**src/rtl/arb_pkg.sv**
```systemverilog
// Shared types and defaults for the round-robin encoder arbiter.
// Grant-vector helper maps a binary owner index to its one-hot grant.
package arb_pkg;

    localparam int unsigned N_DEF        = 8;
    localparam int unsigned W_DEF        = 3;
    localparam int unsigned MAX_HOLD_DEF = 16;

    typedef enum logic {ST_IDLE, ST_GRANT} arb_state_t;

    function automatic logic [N_DEF-1:0] onehot(input logic [W_DEF-1:0] idx);
        onehot      = '0;
        onehot[idx] = 1'b1;
    endfunction

endpackage

```
**src/rtl/rr_prio_enc.sv**
```systemverilog
// Rotating-mask priority encoder: lowest set bit above ptr wins,
// falling back to the lowest set bit overall when nothing lies above ptr.
module rr_prio_enc
    import arb_pkg::*;
#(
    parameter int unsigned N = N_DEF,
    parameter int unsigned W = W_DEF
) (
    input  logic [N-1:0] vec,
    input  logic [W-1:0] ptr,
    output logic [W-1:0] idx,
    output logic         any
);

    logic [N-1:0] masked;
    logic [W-1:0] idx_masked;
    logic [W-1:0] idx_full;
    logic         any_masked;
    logic         any_full;

    always_comb begin
        masked     = '0;
        idx_masked = '0;
        idx_full   = '0;
        any_masked = 1'b0;
        any_full   = 1'b0;
        for (int unsigned i = 0; i < N; i++) begin
            masked[i] = vec[i] && (W'(i) > ptr);
        end
        for (int unsigned i = 0; i < N; i++) begin
            if (masked[i] && !any_masked) begin
                idx_masked = W'(i);
                any_masked = 1'b1;
            end
            if (vec[i] && !any_full) begin
                idx_full = W'(i);
                any_full = 1'b1;
            end
        end
    end

    assign idx = any_masked ? idx_masked : idx_full;
    assign any = any_full;

endmodule

```
**src/rtl/rr_encoder_arbiter.sv**
```systemverilog
// Round-robin arbiter: one-hot grant held until done or the owner drops its request.
// Optional grant watchdog is built when ARB_TIMEOUT_EN is defined.
module rr_encoder_arbiter
    import arb_pkg::*;
#(
    parameter int unsigned N = N_DEF,
    parameter int unsigned W = W_DEF
`ifdef ARB_TIMEOUT_EN
    ,
    parameter int unsigned MAX_HOLD = MAX_HOLD_DEF
`endif
) (
    input  logic         clk,
    input  logic         rst_n,
    input  logic [N-1:0] req,
    input  logic         done,
    output logic [N-1:0] gnt,
    output logic [W-1:0] gnt_id,
    output logic         gnt_valid,
    output logic         timeout
);

    arb_state_t   state_q, state_d;
    logic [N-1:0] gnt_q, gnt_d;
    logic [W-1:0] id_q, id_d;
    logic [W-1:0] last_q, last_d;
    logic         valid_q, valid_d;
    logic [W-1:0] win_idx;
    logic         win_any;
    logic         rel;
    logic         revoke;

    rr_prio_enc #(
        .N (N),
        .W (W)
    ) u_enc (
        .vec (req),
        .ptr (last_q),
        .idx (win_idx),
        .any (win_any)
    );

    assign rel = done || !req[id_q];

`ifdef ARB_TIMEOUT_EN
    localparam int unsigned CW = (MAX_HOLD > 2) ? $clog2(MAX_HOLD) : 1;

    logic [CW-1:0] hold_q, hold_d;
    logic          timeout_q;

    // Counter restarts on every IDLE cycle, so it reads 0 in the first grant cycle.
    assign hold_d = (state_q == ST_GRANT) ? hold_q + 1'b1 : '0;
    assign revoke = (state_q == ST_GRANT) && (hold_q == CW'(MAX_HOLD - 1)) && !rel;

    always_ff @(posedge clk or negedge rst_n) begin
        if (!rst_n) begin
            hold_q    <= '0;
            timeout_q <= 1'b0;
        end else begin
            hold_q    <= hold_d;
            timeout_q <= revoke;
        end
    end

    assign timeout = timeout_q;
`else
    assign revoke  = 1'b0;
    assign timeout = 1'b0;
`endif

    always_comb begin
        state_d = state_q;
        gnt_d   = gnt_q;
        id_d    = id_q;
        last_d  = last_q;
        valid_d = valid_q;
        unique case (state_q)
            ST_IDLE: begin
                if (win_any) begin
                    gnt_d   = onehot(win_idx);
                    id_d    = win_idx;
                    valid_d = 1'b1;
                    state_d = ST_GRANT;
                end
            end
            ST_GRANT: begin
                if (rel || revoke) begin
                    gnt_d   = '0;
                    valid_d = 1'b0;
                    last_d  = id_q;
                    state_d = ST_IDLE;
                end
            end
            default: state_d = ST_IDLE;
        endcase
    end

    always_ff @(posedge clk or negedge rst_n) begin
        if (!rst_n) begin
            state_q <= ST_IDLE;
            gnt_q   <= '0;
            id_q    <= '0;
            last_q  <= W'(N - 1);
            valid_q <= 1'b0;
        end else begin
            state_q <= state_d;
            gnt_q   <= gnt_d;
            id_q    <= id_d;
            last_q  <= last_d;
            valid_q <= valid_d;
        end
    end

    assign gnt       = gnt_q;
    assign gnt_id    = id_q;
    assign gnt_valid = valid_q;

endmodule

```
**config.mk**
```make
export PLATFORM = ihp-sg13g2
export DESIGN_NAME = rr_encoder_arbiter
export DESIGN_NICKNAME = d
export VERILOG_FILES = /design/src/rtl/arb_pkg.sv /design/src/rtl/rr_prio_enc.sv /design/src/rtl/rr_encoder_arbiter.sv
export SDC_FILE = /design/constraint.sdc
export NUM_CORES = 1
export LEC_CHECK = 0
export ABC_AREA = 1
export ABC_CLOCK_PERIOD_IN_PS = 1200
export BUFFER_PORTS_ARGS = -buffer_cell sg13g2_buf_2
export CORE_ASPECT_RATIO = 1.2
export CORE_MARGIN = 20
export CORE_UTILIZATION = 37
export CTS_CLUSTER_DIAMETER = 80
export DETAILED_ROUTE_END_ITERATION = 8
export SYNTH_ARGS = -nofsm -noshare
export SYNTH_HDL_FRONTEND = slang
export SYNTH_SLANG_ARGS = --single-unit
```
**constraint.sdc**
```tcl
create_clock -name clk -period 1.2 [get_ports clk]
set_input_delay 0.12 -clock clk [delete_from_list [all_inputs] [get_ports clk]]
set_output_delay 0.12 -clock clk [all_outputs]
set_load 0.02 [all_outputs]
```
# Word level (Yosys, flattened, before mapping)
# Index checks and enable logic that the tools add are counted.
# word_totals
latch_bits	0
in_bits	11
ff_bits	16
ram_bits	0
rom_bits	0
memories	0
# op_classes
n_eq_ne	2
n_reduce_logical	39
multipliers	0
n_lt_le_gt_ge	10
n_bitwise	1
n_addsub	0
div	0
muxes	43
n_shift	0
# ops
operator	n
two-way mux 3 bit	11
two-way mux 1 bit	23
logical AND 1 bit	21
two-way mux 8 bit	2
case mux 8 bit (2 select lines)	1
zero test 1 bit	14
> comparator 3 bit (first input constant)	4
less-than comparator 3 x 4 -> 1 bit (second input constant)	2
> comparator 2 x 3 -> 1 bit (first input constant)	2
AND reduction 2 bit	3
two-way mux 2 bit	2
!= test 2 x 1 -> 1 bit (second input constant)	2
case mux 1 bit (2 select lines)	2
binary-select mux 1 bit (select 3 bit)	1
demux 1 bit (select 3 bit)	1
>= comparator 3 x 1 -> 1 bit (second input constant)	1
> comparator 1 x 3 -> 1 bit (first input constant)	1
logical OR 1 bit	1
NOT 1 bit	1

# Longest topological paths before layout
# Gate-level depths: netlist of the first run.
# logic_depth
depth_word	29
depth_mapped	14
mapped_depth_nobuf	14

# Cells and area by module
# From an unflattened synthesis of the first run, not the netlist that was laid out.
# unflattened
hier_cells	156
hier_area_um2	1897.9
# modules_own_cells
mod	instances	area_each_um2	cells_per_inst
rr_encoder_arbiter	1	1487.8	103
rr_prio_enc	1	410.1	53

# Least setup slack after synthesis of the first run
# OpenSTA, ideal clock, no wires.
# synth_path
path_kind	flip-flop to flip-flop
startpoint	register id_q[0] (netlist: gnt_id[0])
endpoint	register gnt_q[0] (netlist: gnt[0])
arrival_ps	961
path_buffers	0
stages_incl_launch_ff	11
setup_time_ps	117
slack_ps	122
required_time_ps	1083
period_less_slack_ps	1078
cell_sequence	dfrbpq_1 > inv_1 > nand2_1 > nand3_1 > nand3_1 > nand3_1 > nand2_2 > nand2_1 > inv_2 > nand2_1 > nand2_1
# synth_between
elab_chain_len	6
# synth_lines
item	line	source
from (decl)	rr_encoder_arbiter.sv:25	logic [W-1:0] id_q, id_d;
from (signal assigned)	rr_encoder_arbiter.sv:108	id_q <= id_d;
binary-select mux 1 bit (select 3 bit)	rr_encoder_arbiter.sv:43	assign rel = done || !req[id_q];
two-way mux 1 bit (implied by the code)	rr_encoder_arbiter.sv:43	
zero test 1 bit	rr_encoder_arbiter.sv:43	
logical OR 1 bit	rr_encoder_arbiter.sv:43	
!= test 2 x 1 -> 1 bit (no source line)	n/a	
AND reduction 2 bit (no source line)	n/a	
to (signal assigned)	rr_encoder_arbiter.sv:107	gnt_q <= gnt_d;
to (decl)	rr_encoder_arbiter.sv:24	logic [N-1:0] gnt_q, gnt_d;
# Every way passes these cells. The select of a mux whose other input is x is not followed.
# A chain may end at the register's enable or synchronous reset.

# Final worst setup path of the first run
# layout_path
startpoint	register last_q[0]
endpoint	register gnt_q[5] (netlist: gnt[5])
# layout_between
elab_chain_len	28
word_cells_on_any_way	48
classes_between	order compare (9); mux (19); reduce/logical (20)
# layout_lines
item	line	source
from (decl)	rr_encoder_arbiter.sv:26	logic [W-1:0] last_q, last_d;
from (signal assigned)	rr_encoder_arbiter.sv:103	last_q <= W'(N - 1);
from (signal assigned)	rr_encoder_arbiter.sv:109	last_q <= last_d;
> comparator 1 x 3 -> 1 bit	rr_prio_enc.sv:28	masked[i] = vec[i] && (W'(i) > ptr);
logical AND 1 bit	rr_prio_enc.sv:28	
two-way mux 1 bit	rr_prio_enc.sv:31	if (masked[i] && !any_masked) begin
zero test 1 bit	rr_prio_enc.sv:31	
logical AND 1 bit	rr_prio_enc.sv:31	
two-way mux 1 bit	rr_prio_enc.sv:31	
zero test 1 bit	rr_prio_enc.sv:31	
logical AND 1 bit	rr_prio_enc.sv:31	
(+12 left out)	n/a	
two-way mux 3 bit / two-way mux 1 bit (equally long branches)	rr_prio_enc.sv:31	
two-way mux 3 bit (*)	rr_prio_enc.sv:42	assign idx = any_masked ? idx_masked : idx_full;
less-than comparator 3 x 4 -> 1 bit (implied by the code) / >= comparator 3 x 1 -> 1 bit (equally long branches)	arb_pkg.sv:13	onehot[idx] = 1'b1;
logical AND 1 bit (implied by the code)	arb_pkg.sv:13	
two-way mux 1 bit (implied by the code)	arb_pkg.sv:13	
demux 1 bit (select 3 bit) (*)	arb_pkg.sv:13	
two-way mux 8 bit (*)	rr_encoder_arbiter.sv:79	if (win_any) begin
case mux 8 bit (2 select lines) (*)	rr_encoder_arbiter.sv:77	unique case (state_q)
# Every way passes the cells marked *; elsewhere a longest branch is shown, timed or not. The select of a mux whose other input is x is not followed.

==> metrics.txt, run 1 <==
Register-to-Register Path Depth=11; gr usage total=0.0442; CP required=approximately 1300 ps; Synth Area per Inst=12.1 um^2; worst slack at placement=between 40 and 50 ps; I/O pins=24; fraction of layout cells with a size suffix above 1=0.279; TAP cells=0; Via density=5.34; initial drt markers=25; Post-Synthesis Cells=156; Synth area leader=dfrbpq_1; reg2reg setup slack=between 90 and 100 ps; cell internal pwr=approximately 1.6 mW; Initial Util=0.405; fin crit period=about 1100 ps; maximum fanout along the worst path=3; post-synth top area share=0.416; first-pass GRT wire length=roughly 6000 um; RSZ-0062 raised after global routing=yes; via count=1,014; syn_nets=167; CP Class=reg2reg; number of global-route vias before repair=around 1.0k; Die W=between 100 and 150 um; Port-buffer cells=22; initial antenna violation count=0; TritonRoute pass-1 iters=4; Worst VDD drop=between 0.01 and 0.015 V; area growth from synthesis to layout=18.8%; # rows=19; Pwr Total=2.53 mW; Slew Viols, Final=0; clock buffer depth=2; f_max=between 900 and 1000 MHz; CP startpoint kind=flop; commonest non-fill, non-tap cell in the layout=nand2_1; pwr/cell area=1130 nW/um^2; clock transition at the registers of the reported paths=~40 ps; headroom to the max-slew limit=0.915; Hold Violations, Final=0; clock root buffer=buf_4; worst r2r dst=gnt[5]; Sequential Power Share=0.470; Worst Slack Setup Final=approximately 92 ps; P_sw=between 0.8 and 0.9 mW; Die ar.=around 12,000 um^2; clk sink count=16; gr ovfl total=0; Final ANT Viol Nets=0; max cap viols=0; Ys Warns=1; GP Congestion=slightly below 0.5; final hold slack=106 ps; WL per Instance=between 15 and 20 um; TritonCTS clock tree=built; Seq cells post-synth=16; arrival time worst endpoint=1180 ps; most frequent cells in the layout=nand2_1 (60), buf_2 (23), inv_1 (18); total core area=about 4700 um^2; Unique masters post-synth=19; Die Y=around 120 um; number of inserted diodes=0; max-fanout violation count=0; top cells by area, synth=dfrbpq_1 (42%), nand2_1 (23%), nor2_1 (5.8%), inv_1 (5.5%), nand3_1 (4.8%); fillers=316; largest net degree at the start of global routing=9; reg2reg start=last_q[0]; Routed WL=3600 um; Worst Skew=approximately 2.2 ps; crit share post-route=0.923; Clock Power Share=0.108; P_leak=156 nW; Final HPWL DP=3020 um; CTS buffer count=5; Hold Path Class=in2async; worst slew pin tran=~210 ps; setup violators final=0; DRC errors left=0; sequential share of the synthesized area=0.416; logic gate share of total power=0.422; clock latency on the worst-skew pair=180 ps; htree depth=2; outcome=finished clean; Setup crit end kind=flop; Mapped Area=roughly 1900 um^2; Net Sw Frac=0.354; layout net count=203
[worst max-delay path, stage by stage (launching register included)]
cell	delay, ps
dfrbpq_1	200
nor2_2	80
nor2_2	70
nor3_2	110
nand2_1	110
nand3_1	80
nand2_2	70
nor2b_2	70
inv_1	50
nor2_2	60
nand2_1	60
nand2_1	40
[registers in the layout, summed over array words and instances, names as in the netlist]
register / flops
gnt_id: 3
last_q: 3
state_q: 1
gnt: 8
gnt_valid: 1
[Yosys cell counts]
master and instances:
nand2_1 61, inv_1 19, dfrbpq_1 16, nor2_1 15, nand3_1 10, o21ai_1 7
nand2_2 5, a21oi_1 4, nor2_2 4, nand2b_1 3, a21oi_2 2, inv_2 2
nor2b_2 2, a21o_1 1, and2_1 1, buf_1 1, nor2b_1 1, nor3_2 1
tielo 1
[cells by family after synthesis]
logic type | after synthesis | synth area share
AO/OA/AOI/OAI | 14 | 0.0751
buffers and inverters | 22 | 0.0664
flip-flops | 16 | 0.416
other | 1 | 0.00385
AND/OR/NAND/NOR | 103 | 0.439
[repair_timing]
action	in CTS	in global routing
gates resized for setup	0	11
setup buffers	0	2
hold buffers	0	0
endpoints found under the setup margin	0	12
[power by group through the flow]
stage	clock [mW]	combinational, mW	sequential, mW
after global placement	0	1.01	1.18
final	0.274	1.07	1.19
after floorplan	0	0.617	1.26
after detailed placement	0	1.03	1.18
after global routing	0.298	1.20	1.21
after CTS	0.276	1.03	1.18
[final cells by class]
type	instances	area, um^2	share of cell area
repair buffers	30	259	0.116
multi-input cells	117	987	0.441
tie cells	1	7.26	0.00324
flip-flops and latches	16	789	0.353
inverters	21	123	0.0551
clock buffers	5	72.6	0.0324
[metal layers]
| layer | GRT usage | wire length (um) |
|---|---|---|
| Metal2 | 0.111 | 1870 |
| Metal3 | 0.0707 | 1560 |
| Metal4 | 0 | 167 |
| Metal5 | 0 | 0 |
[worst max-delay path by stage]
| stage | from | endpoint | slack [ps] |
|---|---|---|---|
| after floorplan | gnt_id[0] | gnt[0] | 120 |
| after global placement | last_q[2] | gnt[1] | 80 |
| after detailed placement | req[5] | gnt[1] | 40 |
| after CTS | last_q[2] | gnt[1] | 30 |
| after global routing | last_q[1] | gnt[4] | -10 |
| final | last_q[0] | gnt[5] | 90 |
[metrics by stage]
step	std cells	utilization	instance area (um^2)	TNS [ps]
3_5_place_dp	183	0.456	2120	0
6_report	190	0.481	2240	0
2_1_floorplan	156	-	1890	0
5_1_grt	190	0.481	2240	-26.6
4_1_cts	188	0.471	2190	0
3_3_place_gp	183	0.456	2120	0
Note: power is estimated with default switching activity, not from simulation.
==> inputs of run 2 (changes only) <==
--- a/config.mk
+++ b/config.mk
@@ -15,4 +15,5 @@
 export DETAILED_ROUTE_END_ITERATION = 8
 export SYNTH_ARGS = -nofsm -noshare
 export SYNTH_HDL_FRONTEND = slang
+export SYNTH_HIERARCHICAL = 1
 export SYNTH_SLANG_ARGS = --single-unit
==> run 2 against run 1 <==
Net effect:
- the run now ends with setup timing unresolved
- utilization rose by 1.7 points
- sequential share of layout area fell by 2.9 points
- sequential power barely moved
- via count rose by 13%
==> metrics.txt, run 2 <==
Metal3 wire len=1770 um; maximum fanout along the worst path=5; DRC errors left=0; gr ovfl total=0; most frequent cells in the layout=nand2_1 (39), buf_2 (25), inv_1 (17), nand3_1 (17); syn_nets=between 150 and 200; Seq cells post-synth=16; largest net degree at the start of global routing=9; initial drt markers=94; worst slack at placement=-31.8 ps; fin crit period=between 1000 and 1500 ps; outcome=finished, violations left; I/O pins=24; setup violators final=5; P_leak=between 150 and 200 nW; TritonRoute pass-1 iters=4; initial antenna violation count=0; Setup crit end kind=flop; RSZ-0062 raised after global routing=yes; CP required=1270 ps; Die Y=around 120 um; max reg flops=8; Unique masters post-synth=20; layout net count=211; Mapped Area=between 1500 and 2000 um^2; first-pass GRT wire length=about 6700 um; TritonCTS clock tree=built; fraction of layout cells with a size suffix above 1=0.364; top cells by area, synth=dfrbpq_1 (41%), nand2_1 (18%), nand3_1 (8.1%), inv_1 (7.5%), nor3_1 (4.8%); crit share post-route=1.04; f_max=approximately 800 MHz; TAP cells=0; final instance area=roughly 2400 um^2; post-synth top area share=0.413; clock buffer depth=2; Placement Cell Area=2180 um^2; worst slew pin tran=between 200 and 250 ps; Ys Warns=4; WL per Instance=~22 um; Most used DFF post-synth=dfrbpq_1; Metal2 wire length=about 2500 um; failing checks=setup timing; Pwr Total=around 2.9 mW; Post-Synthesis Cells=between 150 and 200; Register-to-Register Path Depth=14; area growth from synthesis to layout=28.6%; Slew Viols, Final=0; pwr/cell area=1190 nW/um^2; # rows=20; Synth area leader=dfrbpq_1; max-fanout violation count=0; clk sink count=16; CP startpoint kind=flop; Final HPWL DP=approximately 3300 um; worst r2r dst=gnt[0]; CTS buffer count=5; Worst VDD drop=about 0.013 V; arrival time worst endpoint=~1300 ps; reg2reg setup slack=-50 ps; Worst Skew=about 3.4 ps; gr usage total=0.0494; number of global-route vias before repair=about 1.1k; Hold Path Class=in2async; most common cell in the netlist=nand2_1; Die ar.=approximately 12,000 um^2; Worst Slack Setup Final=-45.5 ps; via count=about 1.1k; htree depth=2; clock root buffer=buf_4; non-filler cells, final=around 200; Initial Util=0.387; final hold slack=approximately 160 ps; WL Metal4=177 um; total core area=4900 um^2; sequential share of the synthesized area=0.413; clock latency on the worst-skew pair=between 150 and 200 ps; number of inserted diodes=0; Final ANT Viol Nets=0; reg2reg start=last_q[1]; Via density=between 5 and 6; commonest non-fill, non-tap cell in the layout=nand2_1; Port-buffer cells=22; Die W=around 110 um; CP Class=reg2reg; headroom to the max-slew limit=0.912; clock transition at the registers of the reported paths=40 ps; top cells by count, synth=nand2_1 (48), inv_1 (26), nand3_1 (17); GP Congestion=around 0.5; DP Cell Count=roughly 190; fillers=between 300 and 400; Hold Violations, Final=0; Synth Area per Inst=approximately 12 um^2; Routed WL=between 4000 and 5000 um; max cap viols=0
-- run 2: changes by cell type after synthesis, sizes merged, moves of 3 or more --
cell / previous run / this run
nand2: 66 / 50
nor2: 19 / 7
nor3: 1 / 11
inv: 21 / 28
nand3: 10 / 17
o21ai: 7 / 10
-- run 2: layer usage --
layer	vias to the layer above	part of all wire	GRT usage
Metal5	-	0	0
Metal4	0	0.040	0
Metal3	32	0.40	0.0746
Metal2	529	0.56	0.130
Metal1	585	-	-
-- run 2: cell families (layout without fill, tap and decap cells) --
logic type,count (synthesis),in the layout,share of synthesized area
DFF,16,16,0.413
AOI/OAI and AO/OA,16,16,0.0803
buffers and inverters,31,73,0.104
other,1,1,0.00382
and+or+nand+nor,92,92,0.399
-- run 2: worst max-delay path, stage by stage (launching register included) --
cell	delay, ps
dfrbpq_1	180
inv_2	60
nor2_2	40
o21ai_1	120
buf_1	100
nand2_1	50
nand2_1	50
nand2_2	50
nand2_2	30
nand2_2	60
inv_2	50
nand2_2	110
nor3_2	120
nand2_1	70
nand2_1	30
-- run 2: cell type report --
| type | count | area [um^2] | share of cell area |
|---|---|---|---|
| clock buffers | 5 | 72.6 | 0.0297 |
| inverters | 28 | 187 | 0.0766 |
| multi-input cells | 108 | 1020 | 0.416 |
| flip-flops and latches | 16 | 789 | 0.323 |
| tie cells | 1 | 7.26 | 0.00297 |
| repair buffers | 40 | 368 | 0.151 |
-- run 2: report_power, final --
| part | internal, mW | switching (mW) | total, mW |
|---|---|---|---|
| logic | 0.538 | 0.883 | 1.42 |
| clock network | 0.152 | 0.123 | 0.275 |
| registers | 1.08 | 0.123 | 1.20 |
| total | 1.77 | 1.13 | 2.90 |
-- run 2: worst max-delay path by stage --
stage / cells after the start / endpoint / slack [ps] / from
2_1_floorplan: 11 / gnt[2] / 80 / last_q[2]
3_3_place_gp: 12 / gnt[0] / -2 / last_q[2]
3_5_place_dp: 12 / gnt[0] / -30 / last_q[2]
4_1_cts: 12 / gnt[2] / -5 / last_q[0]
5_1_grt: 14 / gnt[0] / -140 / last_q[1]
6_report: 14 / gnt[0] / -50 / last_q[1]
-- run 2: metrics by stage --
stage / setup TNS [ps] / util
3_5_place_dp: -138 / 0.446
6_report: -132 / 0.498
4_1_cts: -8.67 / 0.467
3_3_place_gp: -1.67 / 0.446
5_1_grt: -732 / 0.498
2_1_floorplan: 0 / -
-- run 2: what timing repair did --
item | 4_1_cts | 5_1_grt
endpoints found under the setup margin | 8 | 15
hold buffers | 0 | 0
setup buffers | 1 | 4
gates resized for setup | 6 | 31
pin swaps | 1 | 9
